`src/rtl/spi_sensor_responder.sv`:
```
// SPI mode-0 slave fronting a small sensor model: CONVERT/CALIBRATE/WRITE/READ
// commands, each answered LATENCY frames later through a response queue.
module spi_sensor_responder #(
  parameter int unsigned WORD_W  = 16,
  parameter int unsigned LATENCY = 2,
  parameter logic [7:0]  CHIP_ID = 8'h5A
) (
  input  logic              clk,
  input  logic              reset,
  input  logic              sclk,
  input  logic              cs_b,
  input  logic              mosi,
  output logic              miso,
  output logic              frame_done,
  output logic [WORD_W-1:0] last_cmd,
  output logic [7:0]        abort_count
);

  localparam int unsigned CNT_W  = 5;
  localparam int unsigned CONV_W = 10;
  localparam int unsigned NREG   = 16;
  localparam int unsigned TAIL   = LATENCY - 1;
  localparam logic [CNT_W-1:0] CNT_FULL = CNT_W'(WORD_W);
  localparam logic [CNT_W-1:0] CNT_MAX  = CNT_W'(WORD_W + 1);

  typedef enum logic [1:0] {
    IDLE,
    SHIFT,
    WAIT_HIGH
  } state_e;

  state_e              state_q;
  logic [1:0]          sclk_sync_q;
  logic [1:0]          cs_sync_q;
  logic [1:0]          mosi_sync_q;
  logic                sclk_prev_q;
  logic                cs_prev_q;
  logic [WORD_W-1:0]   rx_q;
  logic [WORD_W-1:0]   tx_q;
  logic [CNT_W-1:0]    bit_cnt_q;
  logic                miso_q;
  logic                frame_done_q;
  logic [WORD_W-1:0]   last_cmd_q;
  logic [7:0]          abort_cnt_q;
  logic [CONV_W-1:0]   conv_cnt_q;
  logic [7:0]          regs_q  [NREG];
  logic [WORD_W-1:0]   queue_q [LATENCY];

  logic                sclk_s;
  logic                cs_s;
  logic                mosi_s;
  logic                sclk_rise;
  logic                sclk_fall;
  logic                cs_rise;
  logic                cs_fall;
  logic [WORD_W-1:0]   resp_d;
  logic                is_conv;
  logic                reg_wr;

  // Two-flop synchronizers plus one delayed copy for edge detection.
  always_ff @(posedge clk) begin
    if (reset) begin
      sclk_sync_q <= '0;
      cs_sync_q   <= '0;
      mosi_sync_q <= '0;
      sclk_prev_q <= 1'b0;
      cs_prev_q   <= 1'b0;
    end else begin
      sclk_sync_q <= {sclk_sync_q[0], sclk};
      cs_sync_q   <= {cs_sync_q[0], cs_b};
      mosi_sync_q <= {mosi_sync_q[0], mosi};
      sclk_prev_q <= sclk_sync_q[1];
      cs_prev_q   <= cs_sync_q[1];
    end
  end

  assign sclk_s    = sclk_sync_q[1];
  assign cs_s      = cs_sync_q[1];
  assign mosi_s    = mosi_sync_q[1];
  assign sclk_rise = sclk_s & ~sclk_prev_q;
  assign sclk_fall = ~sclk_s & sclk_prev_q;
  assign cs_rise   = cs_s & ~cs_prev_q;
  assign cs_fall   = ~cs_s & cs_prev_q;

  // Command decode on the completed rx word; register reads see all earlier writes.
  always_comb begin
    resp_d  = '0;
    is_conv = (rx_q[15:14] == 2'b00);
    reg_wr  = (rx_q[15:14] == 2'b10) && (rx_q[13:12] == 2'b00);
    unique case (rx_q[15:14])
      2'b00: resp_d = {rx_q[13:8], conv_cnt_q};
      2'b01: resp_d = 16'h8000;
      2'b10: resp_d = {8'hFF, rx_q[7:0]};
      default: begin
        if (rx_q[13:12] == 2'b00) begin
          resp_d = {8'h00, regs_q[rx_q[11:8]]};
        end else if (rx_q[13:8] == 6'h3F) begin
          resp_d = {8'h00, CHIP_ID};
        end else begin
          resp_d = '0;
        end
      end
    endcase
  end

  // Frame FSM, shifters, response queue and sensor state.
  always_ff @(posedge clk) begin
    if (reset) begin
      state_q      <= IDLE;
      rx_q         <= '0;
      tx_q         <= '0;
      bit_cnt_q    <= '0;
      miso_q       <= 1'b0;
      frame_done_q <= 1'b0;
      last_cmd_q   <= '0;
      abort_cnt_q  <= '0;
      conv_cnt_q   <= '0;
      for (int unsigned i = 0; i < NREG; i++) regs_q[i] <= '0;
      for (int unsigned i = 0; i < LATENCY; i++) queue_q[i] <= '0;
    end else begin
      frame_done_q <= 1'b0;
      unique case (state_q)
        IDLE: begin
          // A low chip select without a seen falling edge is a frame we joined late.
          if (!cs_s) begin
            if (cs_fall) begin
              state_q   <= SHIFT;
              tx_q      <= queue_q[0];
              miso_q    <= queue_q[0][WORD_W-1];
              rx_q      <= '0;
              bit_cnt_q <= '0;
            end else begin
              state_q <= WAIT_HIGH;
            end
          end
        end
        SHIFT: begin
          if (cs_rise) begin
            state_q <= IDLE;
            miso_q  <= 1'b0;
            if (bit_cnt_q == CNT_FULL) begin
              frame_done_q <= 1'b1;
              last_cmd_q   <= rx_q;
              for (int unsigned i = 0; i + 1 < LATENCY; i++) queue_q[i] <= queue_q[i+1];
              queue_q[TAIL] <= resp_d;
              if (is_conv) conv_cnt_q <= conv_cnt_q + CONV_W'(1);
              if (reg_wr) regs_q[rx_q[11:8]] <= rx_q[7:0];
            end else if (abort_cnt_q != 8'hFF) begin
              abort_cnt_q <= abort_cnt_q + 8'd1;
            end
          end else if (sclk_rise) begin
            rx_q <= {rx_q[WORD_W-2:0], mosi_s};
            if (bit_cnt_q != CNT_MAX) bit_cnt_q <= bit_cnt_q + CNT_W'(1);
          end else if (sclk_fall) begin
            tx_q   <= {tx_q[WORD_W-2:0], 1'b0};
            miso_q <= tx_q[WORD_W-2];
          end
        end
        WAIT_HIGH: begin
          if (cs_s) state_q <= IDLE;
        end
        default: state_q <= IDLE;
      endcase
      // Blank miso in the same cycle the synchronized chip select goes high.
      if (cs_sync_q[0]) miso_q <= 1'b0;
    end
  end

  assign miso        = miso_q;
  assign frame_done  = frame_done_q;
  assign last_cmd    = last_cmd_q;
  assign abort_count = abort_cnt_q;

endmodule

```
`config.mk`:
```
export PLATFORM = ihp-sg13g2
export DESIGN_NAME = spi_sensor_responder
export DESIGN_NICKNAME = d
export VERILOG_FILES = /design/src/rtl/spi_sensor_responder.sv
export SDC_FILE = /design/constraint.sdc
export NUM_CORES = 1
export LEC_CHECK = 0
export BUFFER_PORTS_ARGS = -buffer_cell sg13g2_buf_2
export CORE_MARGIN = 22
export CORE_UTILIZATION = 28
export DETAILED_ROUTE_END_ITERATION = 8
export PLACE_DENSITY = 0.44
export SKIP_CTS_REPAIR_TIMING = 1
export SYNTH_ARGS = -nofsm -noshare
export SYNTH_HDL_FRONTEND = slang
export SYNTH_SLANG_ARGS = --single-unit
```
`constraint.sdc`:
```
create_clock -name clk -period 2.5 [get_ports clk]
set_input_delay 0.125 -clock clk [delete_from_list [all_inputs] [get_ports clk]]
set_output_delay 0.125 -clock clk [all_outputs]
set_load 0.005 [all_outputs]
```
==> results of run 1 <==
## flip-flops by register name, summed over array words and instances (netlist names), 2 cells and up, named ones only
name         flops
regs_q         128
queue_q         32
last_cmd        16
rx_q            16
tx_q            15
conv_cnt_q      10
abort_count      8
bit_cnt_q        5
cs_sync_q        2
mosi_sync_q      2
sclk_sync_q      2
state_q          2
## synthesized netlist by cell type (5+ instances only)
library cell	instances	share of area (%)
and4_1	8	0.51
o21ai_1	7	0.28
buf_2	18	0.72
a21oi_1	77	3.1
or2_1	5	0.20
inv_1	24	0.57
buf_4	23	1.5
mux2_1	170	14
and3_1	5	0.28
nor4_1	8	0.38
dfrbpq_1	246	53
nand4_1	13	0.62
mux4_1	26	4.3
buf_1	70	2.2
nor2_1	69	2.2
a221oi_1	13	0.83
nand2_1	133	4.2
nand2b_1	16	0.64
xor2_1	5	0.32
nor3_1	31	1.2
and2_1	10	0.40
nor4_2	7	0.67
nand3_1	16	0.64
nor2b_1	149	5.9
or3_1	9	0.50
## critical path: cells and delay by family, from the launching register on
kind / cells / cell delay [ns]
flops: 1 / 0.22
mux: 1 / 0.27
simple gates: 4 / 1.37
## layer usage
layer   global-route usage (%)  wire (um)
Metal2                   13.16      23490
Metal3                   8.885      19790
Metal5                       0          0
Metal4                       0        962
## stage by stage
step / power (mW) / hold slack [ns]
floorplan: 5.484 / 0.2151
global placement: 5.513 / 0.2594
detailed placement: 5.512 / 0.2591
CTS: 9.147 / -0.04756
global route: 9.309 / 0.1857
finish: 9.092 / 0.1876
## cells by family after synthesis
logic type                count (synthesis)  share of synthesized area, %
other                                     1                       0.03180
and+or+nand+nor                         487                         18.86
xor gates and xnor gates                  9                        0.5724
DFF                                     246                         52.81
AOI/OAI and AO/OA                       103                         4.484
buffers and inverters                   139                         5.390
muxes                                   196                         17.86
## layout make-up
type                            instances  area share (%)
Sequential cell                       246           45.25
Multi-Input combinational cell        795           35.80
Clock buffer                           41           6.984
Tie cell                              246           6.704
Timing Repair Buffer                  161           4.742
Inverter                               24          0.4906
Clock inverter                          1         0.02725
## power groups by stage
stage	registers, mW	logic [mW]	clock network (mW)
after floorplan	5.39	0.0922	0
after global placement	5.40	0.118	0
after detailed placement	5.40	0.117	0
after CTS	5.35	0.117	3.68
after global routing	5.35	0.144	3.82
final	5.35	0.123	3.62
## path summary, 6_finish.rpt
kind | cells after the start | endpoint | start | slack (ns)
worst max-delay path | 5 | regs_q[2][5] | state_q[1] | 0.51
worst min-delay path | 3 | regs_q[2][0] | reset | 0.19
worst max register to register | 5 | regs_q[2][5] | state_q[1] | 0.51
worst min register to register | 1 | miso | cs_sync_q[0] | 0.26
==> results.cfg, run 1 <==
[floorplan]
dieArea_mm2 = 0.1086
core-area_mm2 = 0.08083
num_io_pins = 31
taps = 0
initial_core_util_pct = 28.23
rows = 75
die_h_um = 329.5
die_x_um = 329.5

[flow_run]
max-cap-violations = 0

[cells_and_area]
regArea_mm2 = 0.01205
multiInputGateArea_mm2 = 0.009533
syn2layout_area_growth_pct = 16.69
layout_common_cells = dfrbpq_1 (246), tiehi (246), mux2_1 (170)
final_util_pct = 32.95
nNetsFinal = 1519
drive_above_1_share_pct = 5.945
fill_cells = 5237
fin_area_mm2 = 0.02663
antenna_cells = 0
fin_cells = 1514

[yosys]
synth_cells = 1181
netlist-cell-type-count = 34
synth.avg_cell_area_um2 = 19.32
synth_seq_cells = 246
syn_area_mm2 = 0.02282
yosys_warnings = 1
yosys_most_used_dff = dfrbpq_1
synth-seq-area-share_pct = 52.81

[cts]
path_clk_slew_ns = 0.02
cts_htree_levels = 3
cts_tree = done
insertion_delay_ns = 0.26
numCtsBuffers = 40
clock-sinks = 246
clockBufferDepth = 3
clock-root-buffer = buf_16

[pwr]
power_density_mw_per_mm2 = 341.4
p_leak_nw = 3496
clkPwrFrac_pct = 39.8
power_frac_seq_pct = 58.9
ir_worst_vdd_mv = 8.509
p_sw_mw = 1.327
switching_share_pct = 14.59
p_comb_share_pct = 1.4
p_int_mw = 7.762

[routing]
via_per_inst = 5.635
drt_first_pass_iters = 4
vias = 8532
routedWlPerCell_um = 29.22
drt_iter0_markers = 312
ant_nets = 0
wl_mm = 44.25
post-route-drc-count = 0

[global_route]
grt_overflow = 0
grt_max_degree = 9
gr-usage-all-layers_pct = 5.407
antenna_found_initial = 0
grt_pass1_vias = 9141
grt_pass1_wl_mm = 66.84

[placement]
dp_cells = 1469
dp_hpwl_mm = 32.51
dp_slack_ns = 0.4515
io_buffers = 30
place_congestion = 0.4576
placed_cell_area_mm2 = 0.02471

[timing]
fmax_mhz = 502.0
tns_ns = 0
max_slew_margin_pct = 76.96
fin_skew_ns = 0.005994
post-route-min-period_ns = 1.992
min_period_over_period_pct = 79.68
finalHoldViolCount = 0
setup_slack_ns = 0.5079
slew_violations = 0
rsz0062_at_grt = no
worst_pin_slew_ns = 0.5777
drv_fanout = 0
setup-violations-final = 0

[worst_setup_path]
path_class = reg -> reg
start_kind = flop
worstSetupEndpointType = flop
crit_path_max_incr_delay_ns = 0.57
critPathMaxFanout = 8
worstPathRequired_ns = 2.63
cp_slowest_cell = nor4_2
worstPathCellList = nand2b_2 > nor2_2 > nand3_1 > nor4_2 > mux2_1
cp_data_arrival_time_ns = 2.13

[hold_path]
hp-class = in -> reg

[run_status]
status = finished, final reports clean
Note: power is estimated with default switching activity, not from simulation.
==> run 2: changes to the inputs <==
- clock period: 2.5 -> 1.85 ns (I/O delays scaled with it)
==> results.cfg, run 2 (synthesis results as in run 1) <==
[run_status]
status = finished, final reports clean

[worst_setup_path]
path_class = reg -> reg
cp_data_arrival_time_ns = 1.81
worstPathCellList = nor2b_1 > and3_1 > buf_1 > nand4_1 > nor2_1 > buf_2 > mux2_1
cp_slowest_cell = nand4_1
critPathMaxFanout = 8
crit_path_max_incr_delay_ns = 0.32
start_kind = flop
regToRegSetupSlack_ns = 0.18
worstSetupEndpointType = flop
worstPathRequired_ns = 1.99

[cells_and_area]
final_util_pct = 33.21
drive_above_1_share_pct = 7.451
nNetsFinal = 1535
largest_reg_flops = 128
multiInputGateArea_mm2 = 0.009533
fin_cells = 1530
antenna_cells = 0
reg_top3 = regs_q: 128 flops, queue_q: 32 flops
layout_common_cells = dfrbpq_1 (246), tiehi (246), mux2_1 (170)
syn2layout_area_growth_pct = 17.63
regArea_mm2 = 0.01205
fill_cells = 5203
regMostFlops = regs_q

[pwr]
switching_share_pct = 14.75
power_frac_seq_pct = 58.8
power_density_mw_per_mm2 = 458.5
p_leak_nw = 3494
clkPwrFrac_pct = 39.9
p_sw_mw = 1.815
p_comb_share_pct = 1.4
ir_worst_vdd_mv = 6.482
p_int_mw = 10.49

[timing]
fin_skew_ns = 0.007689
slew_violations = 0
worst_pin_slew_ns = 0.3531
min_period_over_period_pct = 90.29
fin_hold_ws_ns = 0.2609
rsz0062_at_grt = no
post-route-min-period_ns = 1.670
fmax_mhz = 598.6
setup-violations-final = 0
max_slew_margin_pct = 85.92
drv_fanout = 0
tns_ns = 0
finalHoldViolCount = 0

[routing]
drt_first_pass_iters = 4
wl_metal3_mm = 20.69
drt_iter0_markers = 275
ant_nets = 0
post-route-drc-count = 0
wl_mm = 44.70
vias = 8596
via_per_inst = 5.618
wl_metal4_um = 296
routedWlPerCell_um = 29.22
drt-metal2-wl_mm = 23.71

[floorplan]
core-area_mm2 = 0.08083
taps = 0
num_io_pins = 31
die_h_um = 329.5
dieArea_mm2 = 0.1086
initial_core_util_pct = 28.23
rows = 75
die_x_um = 329.5

[global_route]
antenna_found_initial = 0
grt_pass1_wl_mm = 68.23
grt_pass1_vias = 9378
grt_overflow = 0
grt_max_degree = 9
gr-usage-all-layers_pct = 5.483

[cts]
clock-sinks = 246
cts_tree = done
insertion_delay_ns = 0.26
clock-root-buffer = buf_16
clockBufferDepth = 3
numCtsBuffers = 40
cts_htree_levels = 3
path_clk_slew_ns = 0.03

[flow_run]
max-cap-violations = 0

[placement]
place_congestion = 0.4564
dp_hpwl_mm = 33.13
dp_cells = 1485
io_buffers = 30

[hold_path]
hp-class = reg -> reg
-- run 2: routing by layer --
metal	vias to the layer above	global-route usage, %	part of all wire, %
Metal5	-	0	0
Metal4	0	0	0.66
Metal3	51	9.272	46
Metal2	3852	13.02	53
Metal1	4693	-	-
-- run 2: layout make-up --
| cell class | count | area share [%] |
|---|---|---|
| Tie cell | 246 | 6.651 |
| Multi-Input combinational cell | 795 | 35.51 |
| Clock inverter | 1 | 0.02704 |
| Clock buffer | 41 | 6.928 |
| Inverter | 24 | 0.4867 |
| Timing Repair Buffer | 177 | 5.502 |
| Sequential cell | 246 | 44.89 |
-- run 2: through the flow --
step	power, mW	cell area (um^2)	worst slack (ns)
2_1_floorplan	7.411	24600	0.5733
3_3_place_gp	7.452	24930	0.2056
3_5_place_dp	7.451	24930	0.1712
4_1_cts	12.38	26800	0.1546
5_1_grt	12.61	26840	0.009290
6_report	12.31	26840	0.1795
-- run 2: path summary, 6_finish.rpt --
| check | start | to | cells after the start |
|---|---|---|---|
| max | bit_cnt_q[4] | regs_q[8][2] | 7 |
| max reg2reg | bit_cnt_q[4] | regs_q[8][2] | 7 |
| min reg2reg | sclk_sync_q[0] | sclk_sync_q[1] | 1 |
| min | sclk_sync_q[0] | sclk_sync_q[1] | 1 |
-- run 2: power groups by stage --
stage          logic, mW  clock network [mW]  registers, mW
2_1_floorplan      0.124                   0           7.29
3_3_place_gp       0.162                   0           7.29
3_5_place_dp       0.162                   0           7.29
4_1_cts            0.162                4.99           7.23
5_1_grt            0.199                5.18           7.23
6_report           0.170                4.91           7.23
-- run 2: worst max-delay path: cells and delay by family (launching register included) --
| family | cells | cell delay (ns) |
|---|---|---|
| buffers and inverters | 2 | 0.40 |
| and+or+nand+nor | 4 | 0.76 |
| muxes | 1 | 0.20 |
| DFF | 1 | 0.18 |
==> run 3: changes to the inputs <==
- PLACE_DENSITY: 0.44 -> 0.41
==> results.cfg, run 3 (synthesis results as in run 1) <==
[routing]
highest_layer = Metal4
post-route-drc-count = 0
via_per_inst = 5.694
routedWlPerCell_um = 30.04
wl_metal3_mm = 21.23
drt_iter0_markers = 319
wl_metal4_um = 644
vias = 8712
drt_first_pass_iters = 4
wl_mm = 45.96
ant_nets = 0
drt-metal2-wl_mm = 24.09

[hold_path]
worstHoldStart = reset
whs_path_depth = 3
min_to = queue_q[0][26]
hp-class = in -> reg

[cts]
cts_htree_levels = 3
path_clk_slew_ns = 0.03
clock-root-buffer = buf_16
numCtsBuffers = 40
clockBufferDepth = 3
insertion_delay_ns = 0.27
cts_tree = done
clock-sinks = 246

[cells_and_area]
fin_cells = 1530
antenna_cells = 0
layout_common_cells = dfrbpq_1 (246), tiehi (246), mux2_1 (170)
drive_above_1_share_pct = 7.451
fin_area_mm2 = 0.02687
syn2layout_area_growth_pct = 17.75
reg_top3 = regs_q: 128 flops, queue_q: 32 flops
largest_reg_flops = 128
regMostFlops = regs_q
nNetsFinal = 1535

[timing]
fmax_mhz = 617.1
worst_pin_slew_ns = 0.4037
finalHoldViolCount = 0
setup_slack_ns = 0.2296
fin_skew_ns = 0.006465
rsz0062_at_grt = no
max_slew_margin_pct = 83.90
drv_fanout = 0
post-route-min-period_ns = 1.620
tns_ns = 0
setup-violations-final = 0
min_period_over_period_pct = 87.59
slew_violations = 0

[worst_setup_path]
worstSetupEndpointType = flop
r2r_start = cs_sync_q[1]
critPathMaxFanout = 8
cp_data_arrival_time_ns = 1.76
regToRegSetupSlack_ns = 0.23
r2r_cells = 7
start_kind = flop
worstPathRequired_ns = 1.99
path_class = reg -> reg
rr_endpoint = regs_q[0][0]

[pwr]
power_mw = 12.32
p_leak_nw = 3489
ir_worst_vdd_mv = 6.458
power_density_mw_per_mm2 = 458.4

[floorplan]
die_h_um = 329.5
taps = 0
core-area_mm2 = 0.08083
initial_core_util_pct = 28.23
dieArea_mm2 = 0.1086
die_x_um = 329.5
rows = 75
num_io_pins = 31

[flow_run]
max-cap-violations = 0

[global_route]
grt_pass1_wl_mm = 68.77
gr-usage-all-layers_pct = 5.623
grt_overflow = 0
antenna_found_initial = 0
grt_pass1_vias = 9315
grt_max_degree = 9

[placement]
dp_hpwl_mm = 33.70
dp_cells = 1485
io_buffers = 30
place_congestion = 0.4571
placed_cell_area_mm2 = 0.02496
dp_slack_ns = 0.2290

[run_status]
status = finished, final reports clean
==> run 3: changes by cell type in the layout (fill, tap and decap cells not counted) <==
| cell | previous run | this run |
|---|---|---|
| buf_4 | 2 | 7 |
| buf_2 | 56 | 51 |
==> run 3: worst max-delay path by stage <==
stage | start | endpoint | slack (ns) | depth (start not counted)
after global routing | bit_cnt_q[4] | last_cmd[3] | 0.05 | 9
after floorplan | state_q[1] | regs_q[6][0] | 0.57 | 9
final | cs_sync_q[1] | regs_q[0][0] | 0.23 | 7
after detailed placement | bit_cnt_q[4] | last_cmd[3] | 0.23 | 9
after global placement | bit_cnt_q[4] | last_cmd[3] | 0.22 | 9
after CTS | cs_sync_q[1] | regs_q[0][2] | 0.22 | 7
==> run 3: critical path, stage by stage (launching register included) <==
cell      delay [ns]
dfrbpq_1        0.22
nand2b_1        0.17
nor2_2          0.16
nand3_1         0.20
buf_2           0.19
nor4_2          0.13
buf_2           0.22
mux2_1          0.20
==> run 3: layout make-up <==
| type | count | area [um^2] |
|---|---|---|
| multi-input cells | 795 | 9533 |
| fillers | 5236 | 53960 |
| clock buffers | 41 | 1860 |
| inverters | 24 | 130.6 |
| tie cells | 246 | 1785 |
| repair buffers | 177 | 1504 |
| flip-flops and latches | 246 | 12050 |
| clock inverters | 1 | 7.258 |
==> run 3: report_power, final <==
group | switching (mW) | internal, mW | total (mW)
Clock | 1.68 | 3.23 | 4.91
Combinational | 0.133 | 0.0363 | 0.170
Sequential | 0.00729 | 7.23 | 7.23
Total | 1.82 | 10.5 | 12.3
==> run 3: per-stage QoR <==
stage | utilization (%) | hold slack (ns)
3_5_place_dp | 30.87 | 0.2508
4_1_cts | 33.18 | -0.07213
6_report | 33.24 | 0.2022
2_1_floorplan | - | 0.1826
3_3_place_gp | 30.87 | 0.2496
5_1_grt | 33.24 | 0.1756
==> run 3: layer usage <==
layer   vias up  global-route usage, %
Metal5        -                      0
Metal4        0                0.06717
Metal3       75                  9.516
Metal2     3937                  13.28
Metal1     4700                      -
